### config.mk
export PLATFORM = asap7
export DESIGN_NAME = seg7_digit_monitor
export DESIGN_NICKNAME = d
export VERILOG_FILES = /design/src/rtl/seg7_pkg.sv /design/src/rtl/seg7_to_hex.sv /design/src/rtl/seg7_digit_monitor.sv
export SDC_FILE = /design/constraint.sdc
export NUM_CORES = 1
export LEC_CHECK = 0
export ABC_AREA = 1
export CORE_UTILIZATION = 60
export CORNER = WC
export DETAILED_ROUTE_END_ITERATION = 10
export DONT_BUFFER_PORTS = 1
export PLACE_DENSITY = 0.78
export SYNTH_ARGS = -nofsm -noshare
export SYNTH_HDL_FRONTEND = slang
export SYNTH_SLANG_ARGS = --single-unit
### constraint.sdc
# times in ps, capacitances in fF
create_clock -name clk -period 1460 [get_ports clk]
set_clock_uncertainty 20 [all_clocks]
set_input_delay 292 -clock clk [delete_from_list [all_inputs] [get_ports clk]]
set_output_delay 292 -clock clk [all_outputs]
set_load 2 [all_outputs]
### src/rtl/seg7_pkg.sv
// seg7_pkg: shared definitions for the seven-segment digit monitor.
//   SEG_DIGIT[0:9] - active-low segment patterns (bit 6 = a ... bit 0 = g)
//   SEG_BLANK      - all segments dark
//   state_t        - monitor FSM states
//   next_digit()   - decimal successor with 9 wrapping to 0
package seg7_pkg;

  localparam logic [6:0] SEG_BLANK = 7'b1111111;

  localparam logic [6:0] SEG_DIGIT [0:9] = '{
    7'b0000001,  // 0
    7'b1001111,  // 1
    7'b0010010,  // 2
    7'b0000110,  // 3
    7'b1001100,  // 4
    7'b0100100,  // 5
    7'b0100000,  // 6
    7'b0001111,  // 7
    7'b0000000,  // 8
    7'b0000100   // 9
  };

  typedef enum logic {
    SYNC   = 1'b0,
    LOCKED = 1'b1
  } state_t;

  function automatic logic [3:0] next_digit(input logic [3:0] d);
    return (d == 4'd9) ? 4'd0 : d + 4'd1;
  endfunction

endpackage

### src/rtl/seg7_to_hex.sv
// seg7_to_hex: combinational decode of an active-low segment pattern.
//   seg      in  7  segment pattern, bit 6 = a ... bit 0 = g, 0 = lit
//   hex      out 4  decoded digit (0 when not a digit)
//   is_digit out 1  pattern is one of the ten digit glyphs
//   is_blank out 1  pattern has every segment dark
module seg7_to_hex
  import seg7_pkg::*;
(
  input  logic [6:0] seg,
  output logic [3:0] hex,
  output logic       is_digit,
  output logic       is_blank
);

  logic [9:0] match;

  for (genvar gi = 0; gi < 10; gi++) begin : g_match
    assign match[gi] = (seg == SEG_DIGIT[gi]);
  end

  // The glyphs are all distinct, so at most one match bit is set.
  always_comb begin
    hex      = 4'd0;
    is_digit = |match;
    for (int i = 0; i < 10; i++) begin
      if (match[i]) hex = 4'(i);
    end
  end

  assign is_blank = (seg == SEG_BLANK);

endmodule

### src/rtl/seg7_digit_monitor.sv
// seg7_digit_monitor: checks a seven-segment digit stream for 0..9,0 order.
//   clk          in  1      system clock
//   rst          in  1      synchronous active-high reset
//   seg          in  7      active-low segment bus (bit 6 = a ... bit 0 = g)
//   digit        out 4      last accepted digit
//   digit_valid  out 1      pulse: new valid digit accepted
//   invalid      out 1      pulse: stable pattern is neither digit nor blank
//   seq_error    out 1      pulse: accepted digit is not predecessor + 1
//   locked       out 1      a predecessor digit is held for checking
//   digit_cnt    out CNT_W  accepted digits, saturating
//   err_cnt      out CNT_W  sequence errors, saturating
module seg7_digit_monitor
  import seg7_pkg::*;
#(
  parameter int STABLE_CYCLES = 4,
  parameter int CNT_W         = 16
) (
  input  logic             clk,
  input  logic             rst,
  input  logic [6:0]       seg,
  output logic [3:0]       digit,
  output logic             digit_valid,
  output logic             invalid,
  output logic             seq_error,
  output logic             locked,
  output logic [CNT_W-1:0] digit_cnt,
  output logic [CNT_W-1:0] err_cnt
);

  localparam int STAB_W = (STABLE_CYCLES > 1) ? $clog2(STABLE_CYCLES) : 1;
  localparam logic [STAB_W-1:0] STAB_MAX = STAB_W'(STABLE_CYCLES - 1);

  logic [6:0]       s_q_reg;
  logic [6:0]       s_prev_reg;
  logic [STAB_W-1:0] stab_cnt_reg;
  logic [STAB_W-1:0] stab_cnt_next;
  logic [6:0]       last_acc_reg;
  state_t           state_reg;
  logic [3:0]       digit_reg;
  logic             digit_valid_reg;
  logic             invalid_reg;
  logic             seq_error_reg;
  logic [CNT_W-1:0] digit_cnt_reg;
  logic [CNT_W-1:0] err_cnt_reg;

  logic [3:0] hex;
  logic       is_digit;
  logic       is_blank;
  logic       accept;

  seg7_to_hex u_dec (
    .seg      (s_q_reg),
    .hex      (hex),
    .is_digit (is_digit),
    .is_blank (is_blank)
  );

  always_comb begin
    stab_cnt_next = '0;
    if (s_q_reg == s_prev_reg) begin
      stab_cnt_next = (stab_cnt_reg == STAB_MAX) ? STAB_MAX
                                                  : stab_cnt_reg + STAB_W'(1);
    end
  end

  // Fire in the cycle the counter lands on its maximum so the registered
  // outputs update on that same edge; last_acc keeps a persisting pattern
  // from re-firing while the counter sits saturated.
  assign accept = (stab_cnt_next == STAB_MAX) && (s_q_reg != last_acc_reg);

  always_ff @(posedge clk) begin
    if (rst) begin
      s_q_reg         <= SEG_BLANK;
      s_prev_reg      <= SEG_BLANK;
      stab_cnt_reg    <= '0;
      last_acc_reg    <= SEG_BLANK;
      state_reg       <= SYNC;
      digit_reg       <= 4'd0;
      digit_valid_reg <= 1'b0;
      invalid_reg     <= 1'b0;
      seq_error_reg   <= 1'b0;
      digit_cnt_reg   <= '0;
      err_cnt_reg     <= '0;
    end else begin
      s_q_reg         <= seg;
      s_prev_reg      <= s_q_reg;
      stab_cnt_reg    <= stab_cnt_next;
      digit_valid_reg <= 1'b0;
      invalid_reg     <= 1'b0;
      seq_error_reg   <= 1'b0;
      if (accept) begin
        last_acc_reg <= s_q_reg;
        if (is_digit) begin
          digit_reg       <= hex;
          digit_valid_reg <= 1'b1;
          if (digit_cnt_reg != '1) digit_cnt_reg <= digit_cnt_reg + CNT_W'(1);
          // Mismatch still resynchronises: the new digit becomes the
          // reference for the next check.
          if (state_reg == LOCKED && hex != next_digit(digit_reg)) begin
            seq_error_reg <= 1'b1;
            if (err_cnt_reg != '1) err_cnt_reg <= err_cnt_reg + CNT_W'(1);
          end
          state_reg <= LOCKED;
        end else if (is_blank) begin
          state_reg <= SYNC;
        end else begin
          invalid_reg <= 1'b1;
          state_reg   <= SYNC;
        end
      end
    end
  end

  assign digit       = digit_reg;
  assign digit_valid = digit_valid_reg;
  assign invalid     = invalid_reg;
  assign seq_error   = seq_error_reg;
  assign locked      = (state_reg == LOCKED);
  assign digit_cnt   = digit_cnt_reg;
  assign err_cnt     = err_cnt_reg;

endmodule
==> Word level (Yosys, flattened, before mapping) <==
Index checks and enable logic that the tools add are counted.
{ "word_totals": {"ff_bits": 63, "input_bits": 9} }
{ "op_classes": {"bitwise": 2, "add_sub_neg": 4, "eq_ne": 18, "mux": 15, "n_reduce_logical": 10} }
{ "op_table": {"columns": ["cell", "n"], "rows": [
  ["adder 16 x 1 -> 16 bit, second input constant", 2],
  ["!= test 16 bit, second input constant", 2],
  ["equality test 7 bit, second input constant", 3],
  ["equality test 7 x 3 -> 1 bit, second input constant", 2],
  ["equality test 7 x 6 -> 1 bit, second input constant", 2],
  ["two-way mux 3 bit", 4],
  ["two-way mux 4 bit", 3],
  ["OR reduction 12 bit", 1],
  ["OR reduction 10 bit", 1],
  ["two-way mux 2 bit", 4],
  ["equality test 7 x 1 -> 1 bit, second input constant", 1],
  ["equality test 7 x 4 -> 1 bit, second input constant", 1],
  ["equality test 7 x 5 -> 1 bit, second input constant", 1],
  ["equality test 7 bit", 1],
  ["logical NOT 7 bit", 1],
  ["!= test 7 bit", 1],
  ["adder 4 x 1 -> 4 bit, second input constant", 1],
  ["equality test 2 bit, second input constant", 2],
  ["equality test 4 bit, second input constant", 1],
  ["two-way mux 1 bit", 4],
  ["!= test 4 bit", 1],
  ["AND reduction 4 bit", 1],
  ["AND reduction 3 bit", 1],
  ["OR reduction 3 bit", 1],
  ["5 further kinds", 7]
]} }

==> Longest topological paths before layout <==
Gate-level depths: netlist of run 1.
{ "depth": {"ltp_word": 13, "mapped_depth": 15} }

==> Cells and area by module <==
From an unflattened synthesis of run 1, not the netlist that was laid out.
{ "unflattened": {"cells_unflattened": 445, "area_unflattened_um2": 56.760} }
{ "modules_own_cells": {"columns": ["module", "area_each_um2", "seq_area_each_um2", "instances", "cells_each"], "rows": [
  ["seg7_digit_monitor", 51.992, 18.371, 1, 403],
  ["seg7_to_hex", 4.768, 0.000, 1, 42]
]} }

==> Worst setup path after synthesis of run 1 <==
OpenSTA, ideal clock, no wires.
{ "synth_path": {"path_type": "input to register", "start": "input port rst", "end": "register stab_cnt_reg[0]", "path_buffers": 2, "setup_slack_ps": 891.2, "arrival_time_ps": 518.8, "cell_stages": 5, "required_ps": 1410.1, "setup_ps": 29.9, "cell_sequence": "BUFx6f > INVx1 > BUFx2 > NAND3x1 > AOI21x1"} }
{ "synth_lines": {"columns": ["element", "line", "rtl"], "rows": [
  ["start, declared", "seg7_digit_monitor.sv:19", "input logic rst,"],
  ["end signal, assigned", "seg7_digit_monitor.sv:87", "stab_cnt_reg <= stab_cnt_next;"],
  ["end, declared", "seg7_digit_monitor.sv:35", "logic [STAB_W-1:0] stab_cnt_reg;"]
]} }

==> Worst setup path after layout of run 1 <==
{ "layout_path": {"start": "register s_q_reg[5]", "end": "register digit_cnt_reg[0], in the netlist digit_cnt[0]"} }
{ "layout_via": {"elab_chain_cells": 5, "word_cells_on_any_way": 17, "cone_classes": "12 x eq/ne; 1 x mux; 4 x reduce/logical"} }
{ "layout_lines": {"columns": ["element", "line", "rtl"], "rows": [
  ["start, declared", "seg7_digit_monitor.sv:33", "logic [6:0] s_q_reg;"],
  ["start signal, assigned", "seg7_digit_monitor.sv:85", "s_q_reg <= seg;"],
  ["equality test 7 bit", "seg7_digit_monitor.sv:60", "if (s_q_reg == s_prev_reg) begin"],
  ["two-way mux 2 bit", "seg7_digit_monitor.sv:60", null],
  ["equality test 2 bit", "seg7_digit_monitor.sv:69", "assign accept = (stab_cnt_next == STAB_MAX) && (s_q_reg != last_acc_reg);"],
  ["logical AND 1 bit", "seg7_digit_monitor.sv:69", null],
  ["AND reduction 3 bit (no source line) (*)", null, null],
  ["end signal, assigned", "seg7_digit_monitor.sv:96", "if (digit_cnt_reg != '1) digit_cnt_reg <= digit_cnt_reg + CNT_W'(1);"],
  ["end, declared", "seg7_digit_monitor.sv:43", "logic [CNT_W-1:0] digit_cnt_reg;"]
]} }
Mark *: on every way between the ends. The rest lies on a longest branch, timed or not.
A chain may end at the register's enable or synchronous reset.

==> results.md, run 1 <==
* Fmax at approximately 1.5 GHz
* Final cell count without fillers at around 540
* Hold Crit Depth at 1
* DRT Pass-1 Iters at 2
* Placed inst area at about 60 um^2
* Max-Slew Margin vs Limit at about 17%
* Avg WL per Cell at approximately 1.7 um
* Setup Fix Bufs, Post-CTS at 0
* Number of cells on the worst reg-to-reg path at 9
* Top-area cell type share of the netlist area at between 30% and 40%
* Crit-path cells: XNOR2x2 -> AND3x1 -> NAND3x1 -> NOR2x2 -> NAND2x2 -> INVx6 -> NAND2x2 -> OAI21x1 -> AOI21x1
* Initial Utilization at between 60% and 70%
* CTS Buffer Depth at 2
* Multi-input combinational cell area at 35.8 um^2
* Worst r2r dst: digit_cnt[0]
* CTS tree: built
* Die span in y at between 10 and 15 um
* Sink Count at between 60 and 70
* Die width at ~12 um
* CP arrival at roughly 740 ps
* Number of DRC markers in iteration 0 at 76
* DRC viols at 0
* Register Area at about 18 um^2
* Post-synth cell types at 38
* CP max FO at 30
* Largest stage delay, worst path at 163 ps
* Routability cong. at 0.532
* R2R Setup Slk at 772 ps
* Total power at around 73 uW
* Post-DR vias/cell at 6.44
* # diodes at 0
* Final WL at 883 um
* Vias in the first global route at 3258
* Worst path most repeated cell: NAND2x2
* Total track usage at ~7.7%
* CP Class: reg2reg
* Peak VDD IR at about 0.66 mV
* # fillers at 526
* Cell count after synthesis at roughly 470
* Fin crit period at 688 ps
* Remaining antenna violation count at 0
* Crit path launch: s_q_reg[5]
* Core Box Area at approximately 100 um^2
* Num CTS Buffers at 9
* Synth async-reset ratio at 0%
* Final cycle utilization of the critical path at approximately 47%
* Syn avg cell area at between 0.1 and 0.15 um^2
* Pwr Density at around 1200 nW/um^2
* H-Tree Depth at 3
* Resize count post-CTS at 0
* Mapped Nets at 476
* Hold_buf cts at 0
* List of most frequent post-synthesis cells: DFFHQNx1 (63), INVx1 (55), NAND2x1 (42), AOI21x1 (41), NOR2x1 (36)
* Yosys Warn Count at 1
* Nets at roughly 470
* Number of cell rows at 37
* Cell taking the most area after synthesis: DFFHQNx1
* Root buf cell: BUFx2
* Ys flop type: DFFHQNx1
* WP data required at 1510 ps
* Critical path endpoint category: register
* DIE AREA at around 150 um^2
* DR vias at approximately 3400
* # IOs at between 40 and 50
* Worst-margin pin slew at around 270 ps
* Count of final setup violators at 0
* Final Hold Vio Count at 0
* FF-to-FF Start: s_q_reg[5]
* CP startpoint kind: register
* Post-route cell area at 61.5 um^2
* Leak at 738 nW
* Synth top area cells: DFFHQNx1 (30%), XOR2x2 (8.9%), AOI21x1 (7.8%), OAI21x1 (6.1%), NAND2x1 (6.0%)
* CP max stage cell: DFFHQNx1
* Dpl cells at just over 500
* Count leader, synth: DFFHQNx1
* HPWL Detailed at between 600 and 700 um
* Clock Latency Late Sink at 95 ps
* Port Buffer Count at 0
* Min-Delay Path Class: reg2reg
* Largest net degree at the start of global routing at 44
* RSZ-0062 raised after global routing: no
* Mapped cell area at 61.2 um^2
* Syn-to-layout area delta at 0.477%
* Register area share after synthesis at between 30% and 40%
* Total congestion overflow at 0
* Clk slew on worst S/H paths at 54 ps
* Crit path to: digit_cnt[0]
* Synthesis-stage register bit count at 63
* First-pass GRT wire length at around 1500 um
* Max-slew violation count at 0
* Fraction of layout cells with a size suffix above 1 at between 20% and 30%
* Post-route setup TNS at 0 ps
* Status: complete, no violations
* Max Cap Viol at 0
==> kinds of logic (layout without fill, tap and decap cells) <==
logic type	after synthesis	after routing	synth area share, %
simple gates	177	177	30.5
compound gates	91	91	16.9
buf+inv	94	88	11.5
flops	63	63	30.0
xor+xnor	42	42	11.0
==> worst max-delay path, delay by kind of cell (launching register included) <==
family          cells  cell delay (ps)
simple gates        5              299
buf+inv             1               29
compound gates      2               63
flops               1              163
xor+xnor            1               80
==> how the worst min path moves through the flow <==
stage	slack, ps	startpoint	end
final	53	stab_cnt_reg[0]	stab_cnt_reg[1]
after global routing	54	stab_cnt_reg[0]	stab_cnt_reg[1]
after CTS	53	stab_cnt_reg[0]	stab_cnt_reg[1]
after detailed placement	60	stab_cnt_reg[0]	stab_cnt_reg[1]
after global placement	58	stab_cnt_reg[0]	stab_cnt_reg[1]
after floorplan	56	stab_cnt_reg[0]	stab_cnt_reg[1]
==> cell type report <==
cell class                      count  area share (%)
Multi-Input combinational cell    310            58.2
Sequential cell                    63            29.9
Clock inverter                      5           0.759
Inverter                           70            5.69
Clock buffer                       11            1.73
Tap cell                           74            3.51
Timing Repair Buffer                2           0.237
==> power by group <==
group / switching (mW) / internal, mW
Combinational: 0.00174 / 0.00200
Clock: 0.0160 / 0.0110
Sequential: 0.000937 / 0.0402
==> per-layer routing <==
metal / vias up / wire, um / GRT usage (%)
M4: 41 / 64 / 3.13
M6: 0 / 0 / 0
M5: 0 / 38 / 2.38
M1: 1438 / - / -
M2: 1840 / 328 / 15.9
M7: - / 0 / 0
M3: 128 / 451 / 15.9
==> through the flow <==
step           util (%)  setup slack (ps)  hold WS (ps)
3_5_place_dp       59.8               782          60.4
3_3_place_gp       59.8               788          57.8
2_1_floorplan         -               891          56.2
6_report           61.3               772          52.9
5_1_grt            61.3               737          53.5
4_1_cts            61.3               769          52.9
==> cell usage in the layout, fill, tap and decap left out, types with 2 or more instances in the layout <==
master / netlist / final
DFFHQNx1: 63 / 63
INVx1: 55 / 55
NAND2x1: 42 / 42
AOI21x1: 41 / 41
NOR2x1: 36 / 36
XOR2x2: 34 / 34
OAI21x1: 32 / 32
OR2x2: 23 / 23
NAND3x1: 21 / 21
AO21x1: 12 / 12
INVx2: 11 / 11
OR3x1: 11 / 11
NAND2x2: 11 / 11
BUFx2: 7 / 11
AND3x1: 8 / 8
AND2x2: 7 / 7
XNOR2x2: 7 / 7
NOR3x1: 6 / 6
NOR2x2: 5 / 5
INVx5: 1 / 3
OA21x2: 3 / 3
AND4x1: 2 / 2
INVx6: 1 / 2
AOI22x1: 2 / 2
INVx3: 0 / 2
BUFx10: 0 / 2
Note: power is estimated with default switching activity, not from simulation.
==> run 2, diff against run 1 <==
clock period = 710 ps   (was 1460 ps; I/O delays follow)
==> run 2 against run 1 <==
Critical path depth up 2. Wire length up 1.0%. Utilization up 0.70 points. Flip-flop and latch count unchanged. Combinational power up 100%. Setup slack worse by 700 ps. Sequential share of layout area down 0.34 points. First-iteration DRC count down 36%. Die area unchanged. Final area up 1.1%. Via count up 0.26%. Sequential power up 110%. Largest cell class unchanged.
==> results.md, run 2 (synthesis gave the netlist of run 1 again) <==
* Largest net degree at the start of global routing at 44
* Final Hold Vio Count at 0
* Fraction of layout cells with a size suffix above 1 at 28.2%
* Sequential fraction of design power at between 50% and 60%
* Post-route cell area at just over 60 um^2
* Avg WL per Cell at between 1.5 and 2 um
* Dpl cells at 522
* DRC viols at 0
* CP max stage cell: DFFHQNx1
* Crit path max-delay family: simple AND/OR/NAND/NOR gates
* Number of DRC markers in iteration 0 at just under 50
* # diodes at 0
* Number of cell rows at 37
* CP Class: reg2reg
* Syn-to-layout area delta at 1.62%
* DR vias at around 3500
* Post-route setup TNS at 0 ps
* Fmax at around 1.6 GHz
* Worst path most repeated cell: NAND2x2
* Register Area at roughly 18 um^2
* Final WL at about 890 um
* Setup Fix Bufs, Post-CTS at 0
* Nets at around 470
* Peak VDD IR at between 1 and 1.5 mV
* DRT Pass-1 Iters at 4
* H-Tree Depth at 3
* Int Pwr at between 100 and 150 uW
* Min-Delay Path Class: in2reg
* Fin Hold WS at 6.95 ps
* Pwr Density at 2560 nW/um^2
* Most frequent cells in the layout: DFFHQNx1 (63), INVx1 (55), NAND2x1 (42)
* CP max FO at 15
* Clock Latency Late Sink at ~100 ps
* Clk slew on worst S/H paths at approximately 55 ps
* Max Cap Viol at 0
* Worst-margin pin slew at around 210 ps
* Total track usage at under 10%
* # fillers at around 550
* CP arrival at 692 ps
* Sink Count at 63
* Initial Utilization at about three fifths
* Clk network pwr share at about two fifths
* Combinational power share at roughly 5.4%
* Wire length on M3 at ~450 um
* Routability cong. at around 0.56
* CP bufs+invs at 1
* WP data required at around 760 ps
* Final cell count without fillers at about 540
* Vias in the first global route at 3402
* Sw power at around 39 uW
* CTS Buffer Depth at 2
* Status: complete, no violations
* Max-slew violation count at 0
* M4 wire len at ~70 um
* Max-Slew Margin vs Limit at between 30 and 40%
* Placed inst area at 60.2 um^2
* Count of final setup violators at 0
* Crit-path cells: NAND2x2 -> NOR2x2 -> NAND2x1 -> NAND2x2 -> NOR2x2 -> NAND3x1 -> NAND2x2 -> INVx6 -> NAND2x2 -> OAI21x1 -> AOI21x1
* Critical path endpoint category: register
* Die span in y at ~12 um
* Total power at 159 uW
* Core Box Area at 100 um^2
* First-pass GRT wire length at roughly 1500 um
* Sw Ratio at about 24%
* Remaining antenna violation count at 0
* DIE AREA at about 150 um^2
* Post-DR vias/cell at between 6 and 7
* Port Buffer Count at 0
* HPWL Detailed at ~680 um
* Num CTS Buffers at 9
* Root buf cell: BUFx2
* M2 WL at 330 um
* Final cycle utilization of the critical path at 90.0%
* CP startpoint kind: register
* Multi-input combinational cell area at ~36 um^2
* Leak at 755 nW
* RSZ-0062 raised after global routing: no
* Fin crit period at 639 ps
* Leading cell type in the layout, fill and taps excluded: DFFHQNx1
* Largest stage delay, worst path at approximately 140 ps
* Die width at between 10 and 15 um
* # IOs at 49
* CTS tree: built
* Total congestion overflow at 0
-- run 2: per-stage QoR --
step | util (%) | setup WS [ps]
after global placement | 60.0 | 92.7
after detailed placement | 60.0 | 80.7
after CTS | 61.9 | 69.2
after floorplan | - | 174
after global routing | 62.0 | 41.5
final | 62.0 | 70.9
-- run 2: what timing repair did --
action,in CTS,in global routing
hold buffers,0,1
endpoints found under the setup margin,0,0
gates resized for setup,0,0
hold endpoints to repair,0,5
-- run 2: cell type report --
class                      count  share of cell area [%]
clock buffer                  12                    2.42
clock inverter                 4                   0.610
inverter                      70                    5.63
multi-input combinational    310                    57.5
sequential                    63                    29.5
tap                           74                    3.47
timing repair buffer           6                   0.797
-- run 2: path summary, 6_finish.rpt --
path / startpoint / depth (start not counted) / slack (ps) / endpoint
max: s_q_reg[4] / 11 / 71 / err_cnt[1]
max reg2reg: s_q_reg[4] / 11 / 71 / err_cnt[1]
min reg2reg: stab_cnt_reg[0] / 1 / 50 / stab_cnt_reg[1]
min: rst / 1 / 7 / err_cnt[3]
-- run 2: power groups by stage --
stage | sequential (mW) | combinational, mW | clock, mW
2_1_floorplan | 0.0870 | 0.0127 | 0
3_3_place_gp | 0.0883 | 0.00827 | 0
3_5_place_dp | 0.0884 | 0.00832 | 0
4_1_cts | 0.0848 | 0.00835 | 0.0667
5_1_grt | 0.0850 | 0.00900 | 0.0697
6_report | 0.0848 | 0.00854 | 0.0662
-- run 2: metal layers --
| metal | global-route usage (%) | share of wire, % | up-vias |
|---|---|---|---|
| M7 | 0 | 0 | - |
| M6 | 0 | 0 | 0 |
| M5 | 2.99 | 4.6 | 2 |
| M4 | 3.05 | 7.8 | 54 |
| M3 | 16.8 | 50 | 138 |
| M2 | 15.5 | 37 | 1817 |
| M1 | - | - | 1445 |
==> run 3, diff against run 2 <==
CORE_ASPECT_RATIO = 0.7   (was not set)
CORE_UTILIZATION = 54   (was 60)
PLACE_DENSITY = 0.72   (was 0.78)
==> run 3 against run 2 <==
Sequential power barely moved. Critical path depth did not move. Via count rose by 2.0%.
==> results.md, run 3 (synthesis gave the netlist of run 1 again) <==
* Status: complete, no violations
* Worst path most repeated cell: NAND2x2
* Vias in the first global route at between 3000 and 4000
* Largest stage delay, worst path at ~150 ps
* Total congestion overflow at 0
* Post-route setup TNS at 0 ps
* R2R Setup Slk at approximately 78 ps
* Most frequent cells in the layout: DFFHQNx1 (63), INVx1 (55), NAND2x1 (42)
* M4 wire len at ~76 um
* Nets at between 400 and 500
* Leak at between 700 and 800 nW
* Largest net degree at the start of global routing at 44
* Crit-path cells: NOR2x2 -> NAND2x1 -> NAND2x2 -> NOR2x2 -> NAND3x1 -> NAND2x2 -> INVx6 -> NAND2x2 -> BUFx6f -> NAND2x1 -> AOI21x1
* RSZ-0062 raised after global routing: no
* Number of cells on the worst reg-to-reg path at 11
* DIE AREA at about 160 um^2
* Port Buffer Count at 0
* Max-Slew Margin vs Limit at 44.8%
* Initial Utilization at ~56%
* Crit path to: digit_cnt[11]
* CP arrival at 680 ps
* Peak VDD IR at between 1 and 1.5 mV
* HPWL Detailed at 719 um
* Sink Count at 63
* Core Box Area at around 110 um^2
* Fin crit period at about 630 ps
* Max Cap Viol at 0
* CP max stage cell: DFFHQNx1
* Root buf cell: BUFx4
* Total track usage at about 7.6%
* Final WL at 948 um
* Min-Delay Path Class: in2reg
* DR top layer: M5
* CP max FO at 22
* Max-slew violation count at 0
* CP startpoint kind: register
* Avg WL per Cell at about 1.8 um
* Die width at approximately 15 um
* Fraction of layout cells with a size suffix above 1 at between 20% and 30%
* # diodes at 0
* Num CTS Buffers at 9
* Remaining antenna violation count at 0
* Worst-margin pin slew at approximately 180 ps
* Clk slew on worst S/H paths at approximately 33 ps
* Crit path launch: s_q_reg[5]
* Wire length on M3 at about 450 um
* Clock Latency Late Sink at ~90 ps
* WP data required at about 760 ps
* Routability cong. at around 0.54
* FF-to-FF Start: s_q_reg[5]
* Setup Fix Bufs, Post-CTS at 0
* Final Hold Vio Count at 0
* Pwr Density at between 2000 and 3000 nW/um^2
* Resize count post-CTS at 0
* Critical path endpoint category: register
* DR vias at between 3000 and 4000
* First-pass GRT wire length at between 1500 and 2000 um
* Number of DRC markers in iteration 0 at between 80 and 90
* CTS Buffer Depth at 2
* CP Class: reg2reg
* # IOs at slightly below 50
* Leading cell type in the layout, fill and taps excluded: DFFHQNx1
* DRC viols at 0
* Fmax at between 1.5 and 2 GHz
* Die span in y at between 10 and 15 um
* DRT Pass-1 Iters at 4
* Post-DR vias/cell at around 6.6
* Hold_buf cts at 0
* M2 WL at roughly 400 um
* Util after Layout at between 50% and 60%
* Syn-to-layout area delta at 1.86%
* Number of cell rows at 32
* H-Tree Depth at 3
* Count of final setup violators at 0
* Worst r2r dst: digit_cnt[11]
* CTS tree: built
* Final cycle utilization of the critical path at approximately nine tenths
## run 3: how the worst min path moves through the flow
stage                     cells after the start       startpoint               to  slack, ps
after floorplan                               1  stab_cnt_reg[0]  stab_cnt_reg[1]         56
after global placement                        1  stab_cnt_reg[0]  stab_cnt_reg[1]         57
after detailed placement                      1  stab_cnt_reg[0]  stab_cnt_reg[1]         60
after CTS                                     1              rst       err_cnt[3]         16
after global routing                          1              rst       err_cnt[2]         13
final                                         1              rst       err_cnt[3]         17
## run 3: metrics by stage
stage / cells / hold slack, ps / power [mW] / instance area [um^2] / setup slack [ps]
2_1_floorplan: 467 / 56.2 / 0.0996 / 61.2 / 174
3_3_place_gp: 515 / 57.4 / 0.0967 / 60.2 / 95.8
3_5_place_dp: 515 / 59.9 / 0.0968 / 60.2 / 85.3
4_1_cts: 531 / 15.6 / 0.168 / 62.3 / 83.2
5_1_grt: 531 / 13.2 / 0.171 / 62.3 / 57.4
6_report: 531 / 17.1 / 0.167 / 62.3 / 78.1
## run 3: area by class of cell
| type | instances | area [um^2] |
|---|---|---|
| clock buffer | 16 | 2.14 |
| fill | 575 | 47.3 |
| inverter | 70 | 3.50 |
| multi-input combinational | 310 | 35.8 |
| sequential | 63 | 18.4 |
| tap | 64 | 1.87 |
| timing repair buffer | 8 | 0.671 |
## run 3: where the power goes
part	switching [mW]	total (mW)	internal [mW]
registers	0.00178	0.0851	0.0831
logic	0.00385	0.00860	0.00419
clock network	0.0296	0.0737	0.0441
## run 3: worst max-delay path: cells and delay by family, from the launching register on
family	cells	cell delay [ps]
AOI/OAI and AO/OA	1	19
buffers and inverters	2	84
DFF	1	154
and+or+nand+nor	8	323
## run 3: per-layer routing
metal	vias to the layer above	global-route usage, %
M7	-	0
M3	130	14.6
M4	39	3.54
M5	0	2.00
M1	1450	-
M2	1905	17.2
M6	0	0
